[src/rtl/cpu_sequencer_pkg.sv]
// cpu_defs: shared definitions for the multi-cycle CPU sequencer.
// Holds the opcode map, ALU operation codes, PC source codes, the FSM
// state encoding and the field widths used by the sequencer and its
// decoder.
package cpu_defs;

    localparam int OPCODE_W = 8;
    localparam int ALU_OP_W = 3;

    localparam logic [OPCODE_W-1:0] OP_LOADI = 8'h00;
    localparam logic [OPCODE_W-1:0] OP_MOV   = 8'h01;
    localparam logic [OPCODE_W-1:0] OP_ADD   = 8'h02;
    localparam logic [OPCODE_W-1:0] OP_SUB   = 8'h03;
    localparam logic [OPCODE_W-1:0] OP_AND   = 8'h04;
    localparam logic [OPCODE_W-1:0] OP_OR    = 8'h05;
    localparam logic [OPCODE_W-1:0] OP_J     = 8'h06;
    localparam logic [OPCODE_W-1:0] OP_BEQ   = 8'h07;
    localparam logic [OPCODE_W-1:0] OP_LWD   = 8'h08;
    localparam logic [OPCODE_W-1:0] OP_LWI   = 8'h09;
    localparam logic [OPCODE_W-1:0] OP_SWD   = 8'h0A;
    localparam logic [OPCODE_W-1:0] OP_SWI   = 8'h0B;

    localparam logic [ALU_OP_W-1:0] ALU_FWD = 3'b000;
    localparam logic [ALU_OP_W-1:0] ALU_ADD = 3'b001;
    localparam logic [ALU_OP_W-1:0] ALU_AND = 3'b010;
    localparam logic [ALU_OP_W-1:0] ALU_OR  = 3'b011;

    localparam logic [1:0] PCS_NEXT   = 2'b00;
    localparam logic [1:0] PCS_JUMP   = 2'b01;
    localparam logic [1:0] PCS_BRANCH = 2'b10;

    typedef enum logic [2:0] {
        ST_FETCH  = 3'd0,
        ST_DECODE = 3'd1,
        ST_EXEC   = 3'd2,
        ST_MEM    = 3'd3,
        ST_WB     = 3'd4
    } state_t;

endpackage

[src/rtl/cpu_sequencer_if.sv]
// cpu_sequencer_if: bundle between the sequencer and the CPU datapath.
//   Datapath -> sequencer : INSTR_VALID, OPCODE, ZERO, BUSYWAIT
//   Sequencer -> datapath : INSTR_LATCH, ALU_OP, ALU_SRC, TWOS_COMP,
//                           REG_WRITE, MEM_READ, MEM_WRITE, MEM_TO_REG,
//                           PC_WRITE, PC_SRC, ILLEGAL, MEM_ERR, STATE
// The datapath side is the master, the sequencer is the slave.
interface cpu_sequencer_if;

    logic                          INSTR_VALID;
    logic [cpu_defs::OPCODE_W-1:0] OPCODE;
    logic                          ZERO;
    logic                          BUSYWAIT;

    logic                          INSTR_LATCH;
    logic [cpu_defs::ALU_OP_W-1:0] ALU_OP;
    logic                          ALU_SRC;
    logic                          TWOS_COMP;
    logic                          REG_WRITE;
    logic                          MEM_READ;
    logic                          MEM_WRITE;
    logic                          MEM_TO_REG;
    logic                          PC_WRITE;
    logic [1:0]                    PC_SRC;
    logic                          ILLEGAL;
    logic                          MEM_ERR;
    logic [2:0]                    STATE;

    modport master (
        output INSTR_VALID, OPCODE, ZERO, BUSYWAIT,
        input  INSTR_LATCH, ALU_OP, ALU_SRC, TWOS_COMP, REG_WRITE,
               MEM_READ, MEM_WRITE, MEM_TO_REG, PC_WRITE, PC_SRC,
               ILLEGAL, MEM_ERR, STATE
    );

    modport slave (
        input  INSTR_VALID, OPCODE, ZERO, BUSYWAIT,
        output INSTR_LATCH, ALU_OP, ALU_SRC, TWOS_COMP, REG_WRITE,
               MEM_READ, MEM_WRITE, MEM_TO_REG, PC_WRITE, PC_SRC,
               ILLEGAL, MEM_ERR, STATE
    );

endinterface

[src/rtl/cpu_sequencer_decode.sv]
// sequencer_decode: combinational map from the latched opcode to ALU
// controls, instruction class bits and write-back enables.
//   i_opcode       latched opcode
//   o_alu_op       ALU operation code
//   o_alu_src      1 = immediate operand
//   o_twos_comp    1 = negate operand 2
//   o_is_alu       register/ALU instruction, retires via WB
//   o_is_load      lwd/lwi
//   o_is_store     swd/swi
//   o_is_jump      j
//   o_is_branch    beq
//   o_is_illegal   opcode outside the defined set
//   o_reg_wen      instruction writes the register file
//   o_mem_to_reg   write-back data comes from memory
module sequencer_decode
    import cpu_defs::*;
(
    input  logic [OPCODE_W-1:0] i_opcode,
    output logic [ALU_OP_W-1:0] o_alu_op,
    output logic                o_alu_src,
    output logic                o_twos_comp,
    output logic                o_is_alu,
    output logic                o_is_load,
    output logic                o_is_store,
    output logic                o_is_jump,
    output logic                o_is_branch,
    output logic                o_is_illegal,
    output logic                o_reg_wen,
    output logic                o_mem_to_reg
);

    always_comb begin
        o_alu_op     = ALU_FWD;
        o_alu_src    = 1'b0;
        o_twos_comp  = 1'b0;
        o_is_alu     = 1'b0;
        o_is_load    = 1'b0;
        o_is_store   = 1'b0;
        o_is_jump    = 1'b0;
        o_is_branch  = 1'b0;
        o_is_illegal = 1'b0;
        case (i_opcode)
            OP_LOADI: begin o_alu_src = 1'b1; o_is_alu = 1'b1; end
            OP_MOV:   o_is_alu = 1'b1;
            OP_ADD:   begin o_alu_op = ALU_ADD; o_is_alu = 1'b1; end
            OP_SUB:   begin o_alu_op = ALU_ADD; o_twos_comp = 1'b1; o_is_alu = 1'b1; end
            OP_AND:   begin o_alu_op = ALU_AND; o_is_alu = 1'b1; end
            OP_OR:    begin o_alu_op = ALU_OR;  o_is_alu = 1'b1; end
            OP_J:     o_is_jump = 1'b1;
            OP_BEQ:   begin o_alu_op = ALU_ADD; o_twos_comp = 1'b1; o_is_branch = 1'b1; end
            OP_LWD:   o_is_load = 1'b1;
            OP_LWI:   begin o_alu_src = 1'b1; o_is_load = 1'b1; end
            OP_SWD:   o_is_store = 1'b1;
            OP_SWI:   begin o_alu_src = 1'b1; o_is_store = 1'b1; end
            default:  o_is_illegal = 1'b1;
        endcase
        o_reg_wen    = o_is_alu | o_is_load;
        o_mem_to_reg = o_is_load;
    end

endmodule

[src/rtl/cpu_sequencer.sv]
// cpu_sequencer: multi-cycle control FSM for the 8-bit CPU datapath
// (FETCH -> DECODE -> EXEC -> MEM -> WB), stalling on instruction and
// data memory, with a bounded wait in MEM.
//   CLK, RESET   rising-edge clock, synchronous active-high reset
//   bus          cpu_sequencer_if slave: OPCODE/INSTR_VALID/ZERO/BUSYWAIT
//                in, datapath control strobes, error pulses and STATE out
// Parameters: MEM_TIMEOUT (1..255) cycles of BUSYWAIT before abort,
//             CNT_W wait-counter width (2^CNT_W > MEM_TIMEOUT).
module cpu_sequencer
    import cpu_defs::*;
#(
    parameter int MEM_TIMEOUT = 255,
    parameter int CNT_W       = 8
)(
    input  logic           CLK,
    input  logic           RESET,
    cpu_sequencer_if.slave bus
);

    localparam logic [CNT_W-1:0] TIMEOUT_LAST = CNT_W'(MEM_TIMEOUT - 1);

    state_t              r_state;
    logic [OPCODE_W-1:0] r_opcode;
    logic [CNT_W-1:0]    r_cnt;
    logic                r_timeout;

    logic [ALU_OP_W-1:0] w_alu_op;
    logic                w_alu_src, w_twos_comp;
    logic                w_is_alu, w_is_load, w_is_store;
    logic                w_is_jump, w_is_branch, w_is_illegal;
    logic                w_reg_wen, w_mem_to_reg;

    sequencer_decode u_decode (
        .i_opcode     (r_opcode),
        .o_alu_op     (w_alu_op),
        .o_alu_src    (w_alu_src),
        .o_twos_comp  (w_twos_comp),
        .o_is_alu     (w_is_alu),
        .o_is_load    (w_is_load),
        .o_is_store   (w_is_store),
        .o_is_jump    (w_is_jump),
        .o_is_branch  (w_is_branch),
        .o_is_illegal (w_is_illegal),
        .o_reg_wen    (w_reg_wen),
        .o_mem_to_reg (w_mem_to_reg)
    );

    always_ff @(posedge CLK) begin
        if (RESET) begin
            r_state   <= ST_FETCH;
            r_opcode  <= '0;
            r_cnt     <= '0;
            r_timeout <= 1'b0;
        end else begin
            case (r_state)
                ST_FETCH: begin
                    if (bus.INSTR_VALID) begin
                        r_opcode <= bus.OPCODE;
                        r_state  <= ST_DECODE;
                    end
                end
                ST_DECODE: r_state <= w_is_illegal ? ST_WB : ST_EXEC;
                ST_EXEC: begin
                    if (w_is_alu) begin
                        r_state <= ST_WB;
                    end else if (w_is_load || w_is_store) begin
                        r_cnt   <= '0;
                        r_state <= ST_MEM;
                    end else begin
                        // j and beq redirect the PC here and retire directly.
                        r_state <= ST_FETCH;
                    end
                end
                ST_MEM: begin
                    // A free BUSYWAIT always wins, even on the last allowed cycle.
                    if (!bus.BUSYWAIT) begin
                        r_state <= ST_WB;
                    end else begin
                        r_cnt <= r_cnt + 1'b1;
                        if (r_cnt == TIMEOUT_LAST) begin
                            r_timeout <= 1'b1;
                            r_state   <= ST_WB;
                        end
                    end
                end
                ST_WB: begin
                    r_timeout <= 1'b0;
                    r_state   <= ST_FETCH;
                end
                default: r_state <= ST_FETCH;
            endcase
        end
    end

    logic                w_latch, w_reg_write, w_mem_read, w_mem_write;
    logic                w_m2r_out, w_pc_write, w_illegal, w_mem_err;
    logic                w_alu_src_out, w_twos_out;
    logic [ALU_OP_W-1:0] w_alu_op_out;
    logic [1:0]          w_pc_src;
    logic [2:0]          w_state_out;

    // Outputs depend on state and latched opcode only (plus ZERO in EXEC);
    // RESET masks everything so the datapath sees an idle bus immediately.
    always_comb begin
        w_latch       = 1'b0;
        w_alu_op_out  = ALU_FWD;
        w_alu_src_out = 1'b0;
        w_twos_out    = 1'b0;
        w_reg_write   = 1'b0;
        w_mem_read    = 1'b0;
        w_mem_write   = 1'b0;
        w_m2r_out     = 1'b0;
        w_pc_write    = 1'b0;
        w_pc_src      = PCS_NEXT;
        w_illegal     = 1'b0;
        w_mem_err     = 1'b0;
        w_state_out   = 3'd0;
        if (!RESET) begin
            w_state_out = r_state;
            if (r_state != ST_FETCH) begin
                w_alu_op_out  = w_alu_op;
                w_alu_src_out = w_alu_src;
                w_twos_out    = w_twos_comp;
            end
            case (r_state)
                ST_FETCH: w_latch = 1'b1;
                ST_EXEC: begin
                    if (w_is_jump) begin
                        w_pc_write = 1'b1;
                        w_pc_src   = PCS_JUMP;
                    end else if (w_is_branch) begin
                        w_pc_write = 1'b1;
                        w_pc_src   = bus.ZERO ? PCS_BRANCH : PCS_NEXT;
                    end
                end
                ST_MEM: begin
                    w_mem_read  = w_is_load;
                    w_mem_write = w_is_store;
                end
                ST_WB: begin
                    w_pc_write  = 1'b1;
                    w_reg_write = w_reg_wen & ~w_is_illegal & ~r_timeout;
                    w_m2r_out   = w_mem_to_reg;
                    w_illegal   = w_is_illegal;
                    w_mem_err   = r_timeout;
                end
                default: ;
            endcase
        end
    end

    assign bus.INSTR_LATCH = w_latch;
    assign bus.ALU_OP      = w_alu_op_out;
    assign bus.ALU_SRC     = w_alu_src_out;
    assign bus.TWOS_COMP   = w_twos_out;
    assign bus.REG_WRITE   = w_reg_write;
    assign bus.MEM_READ    = w_mem_read;
    assign bus.MEM_WRITE   = w_mem_write;
    assign bus.MEM_TO_REG  = w_m2r_out;
    assign bus.PC_WRITE    = w_pc_write;
    assign bus.PC_SRC      = w_pc_src;
    assign bus.ILLEGAL     = w_illegal;
    assign bus.MEM_ERR     = w_mem_err;
    assign bus.STATE       = w_state_out;

endmodule

[src/flat_wrapper.sv]
// flat-port wrapper written by rule: the top's interface ports become plain ports
module cpu_sequencer_flat import cpu_defs::*;
#(
    parameter int MEM_TIMEOUT = 255,
    parameter int CNT_W       = 8
)
  (CLK, RESET, bus_INSTR_VALID, bus_OPCODE, bus_ZERO, bus_BUSYWAIT, bus_INSTR_LATCH, bus_ALU_OP, bus_ALU_SRC, bus_TWOS_COMP, bus_REG_WRITE, bus_MEM_READ, bus_MEM_WRITE, bus_MEM_TO_REG, bus_PC_WRITE, bus_PC_SRC, bus_ILLEGAL, bus_MEM_ERR, bus_STATE);
  cpu_sequencer_if bus_i ();
  input  logic CLK;
  input  logic RESET;
  input wire logic [$bits(bus_i.INSTR_VALID)-1:0] bus_INSTR_VALID;
  input wire logic [$bits(bus_i.OPCODE)-1:0] bus_OPCODE;
  input wire logic [$bits(bus_i.ZERO)-1:0] bus_ZERO;
  input wire logic [$bits(bus_i.BUSYWAIT)-1:0] bus_BUSYWAIT;
  output wire logic [$bits(bus_i.INSTR_LATCH)-1:0] bus_INSTR_LATCH;
  output wire logic [$bits(bus_i.ALU_OP)-1:0] bus_ALU_OP;
  output wire logic [$bits(bus_i.ALU_SRC)-1:0] bus_ALU_SRC;
  output wire logic [$bits(bus_i.TWOS_COMP)-1:0] bus_TWOS_COMP;
  output wire logic [$bits(bus_i.REG_WRITE)-1:0] bus_REG_WRITE;
  output wire logic [$bits(bus_i.MEM_READ)-1:0] bus_MEM_READ;
  output wire logic [$bits(bus_i.MEM_WRITE)-1:0] bus_MEM_WRITE;
  output wire logic [$bits(bus_i.MEM_TO_REG)-1:0] bus_MEM_TO_REG;
  output wire logic [$bits(bus_i.PC_WRITE)-1:0] bus_PC_WRITE;
  output wire logic [$bits(bus_i.PC_SRC)-1:0] bus_PC_SRC;
  output wire logic [$bits(bus_i.ILLEGAL)-1:0] bus_ILLEGAL;
  output wire logic [$bits(bus_i.MEM_ERR)-1:0] bus_MEM_ERR;
  output wire logic [$bits(bus_i.STATE)-1:0] bus_STATE;
  assign bus_i.INSTR_VALID = bus_INSTR_VALID;
  assign bus_i.OPCODE = bus_OPCODE;
  assign bus_i.ZERO = bus_ZERO;
  assign bus_i.BUSYWAIT = bus_BUSYWAIT;
  assign bus_INSTR_LATCH = bus_i.INSTR_LATCH;
  assign bus_ALU_OP = bus_i.ALU_OP;
  assign bus_ALU_SRC = bus_i.ALU_SRC;
  assign bus_TWOS_COMP = bus_i.TWOS_COMP;
  assign bus_REG_WRITE = bus_i.REG_WRITE;
  assign bus_MEM_READ = bus_i.MEM_READ;
  assign bus_MEM_WRITE = bus_i.MEM_WRITE;
  assign bus_MEM_TO_REG = bus_i.MEM_TO_REG;
  assign bus_PC_WRITE = bus_i.PC_WRITE;
  assign bus_PC_SRC = bus_i.PC_SRC;
  assign bus_ILLEGAL = bus_i.ILLEGAL;
  assign bus_MEM_ERR = bus_i.MEM_ERR;
  assign bus_STATE = bus_i.STATE;
  cpu_sequencer #(.MEM_TIMEOUT(MEM_TIMEOUT), .CNT_W(CNT_W)) u_core (.CLK(CLK), .RESET(RESET), .bus(bus_i));
endmodule
[config.mk]
export PLATFORM = ihp-sg13g2
export DESIGN_NAME = cpu_sequencer_flat
export DESIGN_NICKNAME = d
export VERILOG_FILES = /design/src/rtl/cpu_sequencer_pkg.sv /design/src/rtl/cpu_sequencer_if.sv /design/src/rtl/cpu_sequencer_decode.sv /design/src/rtl/cpu_sequencer.sv /design/src/flat_wrapper.sv
export SDC_FILE = /design/constraint.sdc
export NUM_CORES = 1
export LEC_CHECK = 0
export BUFFER_PORTS_ARGS = -buffer_cell sg13g2_buf_4
export CORE_MARGIN = 25
export CORE_UTILIZATION = 56
export CTS_BUF_LIST = sg13g2_buf_16
export CTS_CLUSTER_DIAMETER = 80
export CTS_CLUSTER_SIZE = 7
export DETAILED_ROUTE_END_ITERATION = 12
export PLACE_DENSITY = 0.88
export SYNTH_ARGS = -nofsm -noshare
export SYNTH_HDL_FRONTEND = slang
export SYNTH_HIERARCHICAL = 1
export SYNTH_SLANG_ARGS = --single-unit
export TNS_END_PERCENT = 20
[constraint.sdc]
create_clock -name CLK -period 1.45 [get_ports CLK]
set_input_delay 0.29 -clock CLK [delete_from_list [all_inputs] [get_ports CLK]]
set_output_delay 0.29 -clock CLK [all_outputs]
set_load 0.005 [all_outputs]
======== Yosys cells after proc, flatten, opt, wreduce, memory -nomap -nowiden ========
Cells that the tools add are included.
storage, ports and cells
  memories kept ........................... 0
  word-level logic and storage cells ...... 101
  input port bits ......................... 13
  output and inout bits ................... 18
  latch bits .............................. 0
  bits in read-only memories .............. 0
  memory bits (writable) .................. 0
  flip-flop bits (word level) ............. 20
cells by class
  shift-type cells ........................ 0
  magnitude comparators ................... 0
  multiplexer cells ....................... 53
  eq/ne operators ......................... 22
  multiply operators ...................... 0
  divide/modulo/power cells ............... 0
  $add $sub $neg .......................... 1
  reduce and logical (&&, ||, !) cells .... 17
  bitwise logic cells ..................... 4
operators with widths
  operator               count
  $eq A8 B3 Y1 const B   4
  $eq A8 B4 Y1 const B   4
  $mux W1                31
  $mux W8                3
  $mux W3                7
  $eq A8 B2 Y1 const B   2
  $pmux W8 S2            1
  $mux W2                7
  $pmux W3 S4            1
  $reduce_or A12 Y1      1
  $add A8 B1 Y8 const B  1
  $eq A8 B1 Y1 const B   1
  $eq A8 B8 Y1 const B   1
  $logic_not A8 Y1       1
  $eq A3 B2 Y1 const B   2
  $ne A2 B2 Y1 const B   3
  $pmux W2 S3            1
  $reduce_or A2 Y1       3
  $reduce_or A3 Y1       2
  $reduce_or A6 Y1       1
  $ne A2 B1 Y1 const B   2
  $pmux W1 S2            2
  $reduce_and A2 Y1      2
  $reduce_and A4 Y1      1
  11 further kinds       13

======== Depth between registers and ports, before layout ========
Gate-level depths: netlist of the first run.
  depth in word-level cells ............... 8
  depth in mapped cells ................... 8
  gate-level depth less buffers ........... 7

======== Hierarchy ========
Netlist of the first run, hierarchy kept.
by module, submodules not included
  module            sequential area each (µm²)  cells each  instances  area an instance (µm²)
  cpu_sequencer     979.8                       159         1          2293.2
  sequencer_decode  0.0                         29          1          259.5

======== Least setup slack after synthesis of the first run ========
OpenSTA, ideal clock, no wires.
  path kind ............................... register -> output
  start point ............................. register u_core.r_opcode[6]
  end point ............................... output bus_PC_WRITE
  arrival ................................. 0.895 ns
  path slack .............................. 0.265 ns
  path buffers ............................ 0
  data required time ...................... 1.160 ns
  stages on the path, launching flop included .. 7
  path through ............................ dfrbpq_1 nor4_2 nand2_1 nor3_1 nor2_1 nor3_1 or2_1
on the way
  elaborated cells on any way between the ends .. 8
  those cells by class .................... 2 x eq/ne; 6 x mux
RTL lines
  what                      line                        RTL
  start: declaration        cpu_sequencer.sv:23         logic [OPCODE_W-1:0] r_opcode;
  start signal: assignment  cpu_sequencer.sv:58         r_opcode <= bus.OPCODE;
  $eq A8 B3 Y1              cpu_sequencer_decode.sv:42  case (i_opcode)
  $mux W1                   cpu_sequencer_decode.sv:42
  via u_core.w_is_jump      cpu_sequencer.sv:30         logic w_is_jump, w_is_branch, w_is_illegal;
  $mux W1                   cpu_sequencer.sv:128        if (w_is_jump) begin
  $pmux W1 S2               cpu_sequencer.sv:125        case (r_state)
  $mux W1                   cpu_sequencer.sv:118        if (!RESET) begin
  end: declaration          flat_wrapper.sv:23          output wire logic [$bits(bus_i.PC_WRITE)-1:0] bus_PC_WRITE;
The timed path passes the listed nets, and every way through them passes these cells.

======== Worst setup path after layout of the first run ========
  start point ............................. register u_core.r_opcode[6]
  end point ............................... register u_core.r_cnt[5]
on the way
  longest elaborated chain between the ends .. 6
  elaborated cells on any way between the ends .. 20
  those cells by class .................... 11 x eq/ne; 3 x mux; 6 x reduce/logical
ends and longest elaborated chain
  what                             line                        RTL
  $eq A8 B4 Y1                     cpu_sequencer_decode.sv:42
  $reduce_or A2 Y1 (no line) (*)   --
  $mux W1 (*)                      cpu_sequencer_decode.sv:42
  via u_core.w_is_store            cpu_sequencer.sv:29         logic w_is_alu, w_is_load, w_is_store;
  $logic_or A1 B1 Y1 (*)           cpu_sequencer.sv:66         end else if (w_is_load || w_is_store) begin
  $ne A2 B1 Y1 (no line) (*)       --
  $reduce_and A4 Y1 (no line) (*)  --
  end signal: assignment           cpu_sequencer.sv:79         r_cnt <= r_cnt + 1'b1;
  end: declaration                 cpu_sequencer.sv:24         logic [CNT_W-1:0] r_cnt;
Mark *: on every way through the listed nets, which the timed path passes. The rest lies on a longest branch.
A chain may end at the register's enable or synchronous reset.

==> run_results.csv, run 1 <==
group,metric,value,unit
run_status,status,"finished, final reports clean",
timing,worstMarginPinSlew,239.5,ps
timing,drv_fanout,0,
synth,yosysWarnings,5,
timing,finalSetupViolations,0,
layout,drive_above_1_share,0.1958,
worst_setup_path,critPathKind,"reg2reg",
cts,clock_path_buffers,2,
timing,period_share,0.9590,
floorplanning,tap_cells,0,
layout,fin_cells,240,
grt,antenna_found_initial,0,
worst_setup_path,worst-path-buf-inv,2,
worst_setup_path,critPathSlowestCell,"or4_1",
cts,clock_latency,130,ps
floorplanning,die_x,117.5,µm
cts,root_buffer,"buf_16",
timing,finalCriticalPeriod,1390,ps
synth,ys_seq_elements,20,
routing,wl_metal4,416,µm
grt,grt_pass1_vias,1429,
synth,synthTopCellsByCount,"nand2_1 (26), and2_1 (22), a21oi_1 (20), dfrbpq_1 (20), inv_1 (12)",
timing,rsz0062_at_grt,"yes",
routing,metal2_length,2.901,mm
grt,overflow,0,
worst_setup_path,crit_arrival,1400,ps
routing,vias_per_cell,6.213,
layout,multi_input_area,1388,µm²
synth,netlist_area,2553,µm²
routing,antenna_left,0,
pwr,p_total,2006,µW
grt,grt_pass1_wl,8.920,mm
routing,wl_per_cell,23.71,µm
placed_design,place_inst,234,
worst_setup_path,worstSetupEndpointType,"register",
synth,synthCells,188,
layout,register_area,979.8,µm²
cts,h-tree-depth,2,
synth,yosysMostFrequentCell,"nand2_1",
synth,synth_flop_cell,"dfrbpq_1",
worst_setup_path,cp_cell_sequence,"nor4_2 > buf_2 > and2_1 > and3_1 > nor2_1 > or4_1 > buf_4 > a22oi_1 > o21ai_1",
hold_path,hold_path_class,"reg2reg",
routing,drc,0,
cts,clk_pin_slew,20,ps
placed_design,gp_congestion,0.5516,
pwr,p_leak,0.08359,µW
worst_setup_path,crit_path_start_kind,"register",
worst_setup_path,cp.required,1460,ps
synth,postSynthAreaPerCell,13.58,µm²
routing,vias,1491,
timing,clock.fmax,0.7192,GHz
routing,drtIter0Drc,142,
grt,grt_max_degree,9,
synth,yosysTopAreaCell,"dfrbpq_1",
routing,metal3WireLength,2.372,mm
synth,synth_cell_type_count,33,
routing,wirelength,5.691,mm
floorplanning,core_region_area,4287,µm²
timing,hold_viol,0,
cts,cts_buffers,5,
worst_setup_path,path_max_fanout,7,
cts,cts_tree,"done",
synth,netlist.area_leader.share,0.3838,
cts,numClockSinks,20,
cts,cts_hold_buf,0,
worst_setup_path,crit_family,"simple AND/OR/NAND/NOR gates",
pwr,ir_drop,4950,µV
placed_design,place_hpwl,4.493,mm
worst_setup_path,slowest_delay,190,ps
placed_design,numPortBuffers,29,
timing,timing.slew.headroom,0.9045,
synth,ys_top_cells_by_area,"dfrbpq_1 (38%), and2_1 (7.8%), nand2_1 (7.4%)",
synth,ys_seq_area_frac,0.3838,
layout,n_fill_cell,194,
layout,antenna_cells,0,
timing,finClkSkew,2.315,ps
timing,drv_slew,0,
floorplanning,dieArea,13810,µm²
floorplanning,std_cell_rows,17,
pwr,power.density,607.9,nW/µm²
routing,first_pass_iters,4,
flow_run,maxCapViolations,0,
floorplanning,fp.dieH,117.5,µm
floorplanning,initial_core_util,0.5954,
layout,layout.nets,255,
layout,area_delta_synth_final,29.28,%
grt,track_usage,0.05765,
floorplanning,ios,31,
==> worst paths after layout <==
| path | cells after the start | slack, ps | from | endpoint |
|---|---|---|---|---|
| hold / removal | 2 | 310 | u_core/r_opcode[4] | u_core/r_opcode[4] |
| setup / recovery | 9 | 60 | u_core/r_opcode[6] | u_core/r_cnt[5] |
| setup reg to reg | 9 | 60 | u_core/r_opcode[6] | u_core/r_cnt[5] |
| hold reg to reg | 2 | 310 | u_core/r_opcode[4] | u_core/r_opcode[4] |
==> kinds of logic after synthesis <==
family | Yosys count | synth area share
and+or+nand+nor | 110 | 0.3995
AOI/OAI and AO/OA | 34 | 0.1257
buffers and inverters | 21 | 0.07819
DFF | 20 | 0.3838
other | 2 | 0.005686
muxes | 1 | 0.007108
==> where the power goes <==
group	internal (µW)	switching (µW)
clock network	501	175
logic	199	249
registers	829	53.4
==> layout by cell type (no fill, tap or decap), types with 2 or more instances in the layout <==
master | synthesis | layout
and3_1 | 5 | 5
buf_4 | 0 | 30
nand2_2 | 1 | 2
nor3_2 | 1 | 4
nor2b_1 | 7 | 7
and2_1 | 22 | 22
buf_16 | 0 | 5
buf_1 | 3 | 6
a22oi_1 | 5 | 5
nor4_1 | 3 | 3
nor2_2 | 1 | 2
a21oi_1 | 20 | 20
o21ai_1 | 8 | 8
dfrbpq_1 | 20 | 20
nand2b_1 | 3 | 3
inv_1 | 12 | 12
nand3_1 | 7 | 7
nand4_1 | 6 | 6
nand2_1 | 26 | 25
or2_1 | 2 | 2
tiehi | 1 | 20
nor2_1 | 9 | 8
nor3_1 | 10 | 7
==> sequential cells by signal (all words and copies together), names as in the netlist <==
| signal | flops |
|---|---|
| u_core/r_cnt | 8 |
| u_core/r_opcode | 8 |
| u_core/r_state | 3 |
| u_core/r_timeout | 1 |
==> metal layers <==
layer   vias up  track usage  part of all wire
Metal4        0     0.003030             0.073
Metal3       91      0.08617              0.42
Metal5        -            0                 0
Metal2      662       0.1492              0.51
Metal1      738            -                 -
==> worst min-delay path, delay by kind of cell (launching register included) <==
kind	cells	cell delay (ps)
flip-flops	1	180
AO/OA/AOI/OAI	1	50
AND/OR/NAND/NOR	1	40
==> final cells by class <==
| type | count | area share |
|---|---|---|
| multi-input cells | 145 | 0.4206 |
| clock buffers | 5 | 0.06872 |
| inverters | 12 | 0.01979 |
| flip-flops and latches | 20 | 0.2969 |
| repair buffers | 37 | 0.1479 |
| tie cells | 21 | 0.04618 |
==> metrics by stage <==
step / instance area, µm² / utilization / setup WS [ps] / setup TNS, ps / hold WS, ps
2_1_floorplan: 2691 / - / 265.4 / 0 / 271.4
3_3_place_gp: 3028 / 0.7063 / 156.8 / 0 / 300.9
3_5_place_dp: 3028 / 0.7063 / 93.25 / 0 / 307.4
4_1_cts: 3255 / 0.7592 / 1.515 / 0 / 313.0
5_1_grt: 3300 / 0.7698 / -50.22 / -106.7 / 337.6
6_report: 3300 / 0.7698 / 59.51 / 0 / 309.0
==> what timing repair did <==
action | in CTS | in global routing
setup buffers | 0 | 1
setup endpoints to repair | 0 | 9
resized for setup | 0 | 6
(Power assumes the default switching activity.)
==> run 2, diff against run 1 <==
--- a/config.mk
+++ b/config.mk
@@ -12,7 +12,7 @@
 export CTS_CLUSTER_DIAMETER = 80
 export CTS_CLUSTER_SIZE = 7
 export DETAILED_ROUTE_END_ITERATION = 12
-export PLACE_DENSITY = 0.88
+export PLACE_DENSITY = 0.81
 export SYNTH_ARGS = -nofsm -noshare
 export SYNTH_HDL_FRONTEND = slang
 export SYNTH_HIERARCHICAL = 1
==> run 2 against run 1 <==
  * Critical path depth down 1
  * Non-clock buffer count increased by 4
  * Setup slack got worse by 17 ps
  * Clock skew decreased by 1.4 ps
  * Power grew 0.34%
  * Maximum frequency fell by 1.2%
  * Worst hold slack improved by 3.6 ps
  * First-iteration DRC count decreased by 24%
  * Largest cell class unchanged
==> run_results.csv, run 2 (same netlist as run 1, synthesis figures left out) <==
group,metric,value,unit
floorplanning,fp.dieH,117.5,µm
worst_setup_path,rr_startpoint,"u_core/r_opcode[6]",
worst_setup_path,crit_cells,8,
timing,clock.fmax,0.7107,GHz
placed_design,numPortBuffers,29,
placed_design,place_hpwl,4.211,mm
routing,first_pass_iters,4,
grt,grt_pass1_wl,8.611,mm
layout,final_cell_mix,"buf_4 (29), nand2_1 (25), and2_1 (21), a21oi_1 (20), tiehi (20)",
floorplanning,initial_core_util,0.5954,
floorplanning,ios,31,
timing,rsz0062_at_grt,"yes",
layout,area_delta_synth_final,30.21,%
layout,n_fill_cell,199,
timing,worstMarginPinSlew,214.0,ps
pwr,p_total,2013,µW
worst_setup_path,worstSetupEndpointType,"register",
grt,track_usage,0.05552,
cts,root_buffer,"buf_16",
worst_setup_path,crit_family,"simple AND/OR/NAND/NOR gates",
floorplanning,dieArea,13810,µm²
worst_setup_path,worst-path-buf-inv,1,
routing,wl_per_cell,21.97,µm
worst_setup_path,r2r_cells,8,
grt,grt_max_degree,9,
routing,antenna_left,0,
floorplanning,core_region_area,4287,µm²
layout,fin_util,0.7753,
timing,period_share,0.9704,
worst_setup_path,path_max_fanout,7,
grt,antenna_found_initial,0,
routing,drtIter0Drc,108,
layout,top_regs,"u_core/r_cnt: 8 flops, u_core/r_opcode: 8 flops, u_core/r_state: 3 flops",
layout,multi_input_area,1390,µm²
grt,overflow,0,
timing,finalWorstSetupSlack,42.87,ps
flow_run,maxCapViolations,0,
routing,vias,1440,
timing,timing.slew.headroom,0.9147,
placed_design,gp_congestion,0.5545,
worst_setup_path,crit_end,"u_core/r_cnt[5]",
cts,numClockSinks,20,
worst_setup_path,cp.required,1460,ps
cts,clock_latency,130,ps
routing,vias_per_cell,5.902,
worst_setup_path,critPathSlowestCell,"or4_1",
floorplanning,die_x,117.5,µm
layout,register_area,981.6,µm²
grt,grt_pass1_vias,1436,
pwr,p_leak,0.08351,µW
timing,setup-tns-final,0,ps
worst_setup_path,crit_path_start_kind,"register",
floorplanning,tap_cells,0,
cts,cts_hold_buf,0,
layout,fin_area,3324,µm²
worst_setup_path,timing.critical_path.from,"u_core/r_opcode[6]",
timing,drv_fanout,0,
worst_setup_path,r2r-end,"u_core/r_cnt[5]",
timing,finalCriticalPeriod,1407,ps
routing,wirelength,5.361,mm
placed_design,place_area,3035,µm²
cts,h-tree-depth,2,
cts,clk_pin_slew,20,ps
hold_path,hold_path_class,"reg2reg",
layout,layout_commonest_cell,"buf_4",
routing,drc,0,
timing,drv_slew,0,
worst_setup_path,slowest_delay,250,ps
timing,finClkSkew,0.9604,ps
timing,finalSetupViolations,0,
layout,drive_above_1_share,0.1926,
hold_path,hold_depth,2,
placed_design,dp_slack,46.50,ps
pwr,ir_drop,6178,µV
run_status,status,"finished, final reports clean",
cts,cts_tree,"done",
pwr,power.density,605.7,nW/µm²
cts,cts_buffers,5,
worst_setup_path,reg2reg_slack,40,ps
cts,clock_path_buffers,2,
layout,antenna_cells,0,
worst_setup_path,critPathKind,"reg2reg",
timing,hold_viol,0,
worst_setup_path,crit_arrival,1420,ps
layout,layout.nets,259,
worst_setup_path,cp_cell_sequence,"nor4_2 > buf_1 > nand2_1 > nor3_2 > nor2_1 > or4_1 > a22oi_1 > o21ai_1",
floorplanning,std_cell_rows,17,
[run 2: tightest hold or removal path, stage by stage, from the launching register on]
cell      delay [ps]
dfrbpq_1         180
nand2_1           40
a21oi_1           60
[run 2: per-layer routing]
metal,vias to the layer above,GRT usage,wire (µm)
Metal5,-,0,10
Metal2,654,0.1418,2818
Metal3,34,0.08669,2380
Metal4,2,0,151
Metal1,750,-,-
[run 2: repair_timing]
| item | 4_1_cts | 5_1_grt |
|---|---|---|
| pin swaps | 1 | 4 |
| setup buffers | 2 | 2 |
| endpoints found under the setup margin | 3 | 18 |
| resized for setup | 1 | 6 |
[run 2: where the power goes]
part           switching, µW  total [µW]  internal, µW
logic                    247         456           209
clock network            173         674           501
registers               53.2         883           830
[run 2: final cells by class]
cell class	count	area share
tie	21	0.04585
sequential	20	0.2953
timing repair buffer	41	0.1528
inverter	12	0.01965
clock buffer	5	0.06823
multi-input combinational	145	0.4181
[run 2: worst min-delay path by stage]
stage / slack (ps) / startpoint / end
finish: 310 / u_core/r_opcode[6] / u_core/r_opcode[6]
global route: 330 / u_core/r_opcode[6] / u_core/r_opcode[6]
CTS: 310 / u_core/r_opcode[6] / u_core/r_opcode[6]
detailed placement: 310 / u_core/r_opcode[6] / u_core/r_opcode[6]
global placement: 300 / u_core/r_opcode[6] / u_core/r_opcode[6]
floorplan: 270 / u_core/r_timeout / u_core/r_timeout
[run 2: per-stage QoR]
stage | hold WS, ps | cells
final | 312.6 | 244
after global routing | 331.0 | 244
after CTS | 313.8 | 242
after detailed placement | 307.7 | 235
after global placement | 300.6 | 235
after floorplan | 271.4 | 207
==> run 3, diff against run 2 <==
==> constraint.sdc (replaced) <==
create_clock -name CLK -period 1.48 [get_ports CLK]
set_input_delay 0.296 -clock CLK [delete_from_list [all_inputs] [get_ports CLK]]
set_output_delay 0.296 -clock CLK [all_outputs]
set_load 0.005 [all_outputs]
==> run 3 against run 2 <==
  * Global-route usage barely moved
  * Sequential cell count is the same
  * Register-to-register slack improved by 40 ps
  * Via count increased by 1.1%
  * Power is 2.7% lower
  * Critical path depth down 1
  * Critical path type is now reg2out
  * Largest power group unchanged
==> run_results.csv, run 3 (same netlist as run 1, synthesis figures left out) <==
group,metric,value,unit
routing,vias,1456,
cts,root_buffer,"buf_16",
run_status,status,"finished, final reports clean",
cts,clock_latency,130,ps
cts,cts_tree,"done",
timing,finClkSkew,1.404,ps
timing,drv_fanout,0,
cts,cts_buffers,5,
layout,area_delta_synth_final,30.21,%
worst_setup_path,cpMostUsedCell,"nor2_1",
hold_path,hold_depth,2,
timing,rsz0062_at_grt,"yes",
placed_design,gp_congestion,0.5461,
cts,clk_pin_slew,20,ps
layout,n_fill_cell,206,
routing,first_pass_iters,4,
floorplanning,dieArea,13810,µm²
grt,grt_max_degree,9,
worst_setup_path,r2r_cells,8,
worst_setup_path,slowest_delay,200,ps
cts,numClockSinks,20,
timing,worstMarginPinSlew,237.5,ps
floorplanning,ios,31,
worst_setup_path,crit_arrival,1130,ps
routing,antenna_left,0,
floorplanning,core_region_area,4287,µm²
layout,final_cell_mix,"buf_4 (29), nand2_1 (25), and2_1 (22)",
worst_setup_path,critPathSlowestCell,"nor4_2",
floorplanning,die_x,117.5,µm
worst_setup_path,timing.critical_path.from,"u_core/r_opcode[6]",
placed_design,place_hpwl,4.229,mm
layout,layout.nets,259,
routing,wirelength,5.417,mm
worst_setup_path,cp.required,1180,ps
routing,wl_per_cell,22.20,µm
worst_setup_path,rr_startpoint,"u_core/r_opcode[6]",
pwr,power.density,589.5,nW/µm²
pwr,ir_drop,6616,µV
cts,cts_hold_buf,0,
routing,drtIter0Drc,87,
layout,antenna_cells,0,
grt,track_usage,0.05523,
timing,timing.slew.headroom,0.9053,
timing,drv_slew,0,
timing,finalCriticalPeriod,1426,ps
hold_path,hold_path_class,"reg2reg",
worst_setup_path,crit_family,"simple AND/OR/NAND/NOR gates",
timing,clock.fmax,0.7011,GHz
layout,multi_input_area,1392,µm²
layout,top_regs,"u_core/r_cnt: 8 flops, u_core/r_opcode: 8 flops, u_core/r_state: 3 flops",
placed_design,place_inst,233,
grt,overflow,0,
worst_setup_path,path_max_fanout,4,
cts,h-tree-depth,2,
routing,drc,0,
worst_setup_path,critPathKind,"reg2out",
flow_run,maxCapViolations,0,
timing,setup-tns-final,0,ps
worst_setup_path,worstSetupEndpointType,"output port",
grt,antenna_found_initial,0,
grt,grt_pass1_wl,8.748,mm
timing,hold_viol,0,
worst_setup_path,crit_cells,7,
floorplanning,initial_core_util,0.5954,
floorplanning,fp.dieH,117.5,µm
worst_setup_path,worst-path-buf-inv,2,
worst_setup_path,crit_path_start_kind,"register",
hold_path,min_from,"u_core/r_timeout",
placed_design,numPortBuffers,29,
layout,layout_commonest_cell,"buf_4",
layout,register_area,979.8,µm²
floorplanning,std_cell_rows,17,
pwr,p_leak,0.07943,µW
cts,clock_path_buffers,2,
worst_setup_path,cp_cell_sequence,"nor4_2 > buf_1 > and2_1 > nor2_1 > nor2_1 > and3_1 > buf_4",
timing,finalSetupViolations,0,
timing,period_share,0.9637,
layout,drive_above_1_share,0.1844,
routing,vias_per_cell,5.967,
layout,fin_cells,244,
pwr,p_total,1960,µW
floorplanning,tap_cells,0,
grt,grt_pass1_vias,1394,
run 3: worst paths after layout:
check / end / slack, ps
min: u_core/r_timeout / 300
max reg2reg: u_core/r_cnt[2] / 80
min reg2reg: u_core/r_timeout / 300
max: bus_REG_WRITE / 50
run 3: report_power, final:
group          total (µW)  internal, µW  switching, µW
Combinational         434           197            238
Clock                 661           491            170
Sequential            865           812           52.3
Total                1960          1500            460
run 3: area by class of cell:
class	instances	area share
Tie cell	21	0.04585
Inverter	12	0.01965
Clock buffer	5	0.06823
Timing Repair Buffer	41	0.1528
Sequential cell	20	0.2948
Multi-Input combinational cell	145	0.4187
run 3: per-stage QoR:
step           hold WS (ps)  area, µm²    util  setup WS, ps
3_3_place_gp          297.9       3021  0.7046         140.0
4_1_cts               312.6       3280  0.7651         40.52
6_report              300.7       3324  0.7753         53.69
3_5_place_dp          303.9       3021  0.7046         80.26
2_1_floorplan         271.4       2691       -         289.4
5_1_grt               331.5       3324  0.7753        -7.410
run 3: what timing repair did:
item                                    CTS  global route
pin swaps                                 1             4
resized for setup                         2             3
endpoints found under the setup margin    3            13
setup buffers                             3             3
run 3: worst reg2reg max path, delay by kind of cell (launching register included):
kind	cells	stage delay (ps)
simple gates	5	770
flops	1	180
compound gates	2	200
buf+inv	1	130
run 3: layer usage:
metal / routed length (µm) / part of all wire / GRT usage / vias up
Metal5: 5 / 0.00092 / 0 / -
Metal4: 262 / 0.048 / 0 / 2
Metal3: 2362 / 0.44 / 0.08514 / 65
Metal2: 2786 / 0.51 / 0.1424 / 645
Metal1: - / - / - / 744
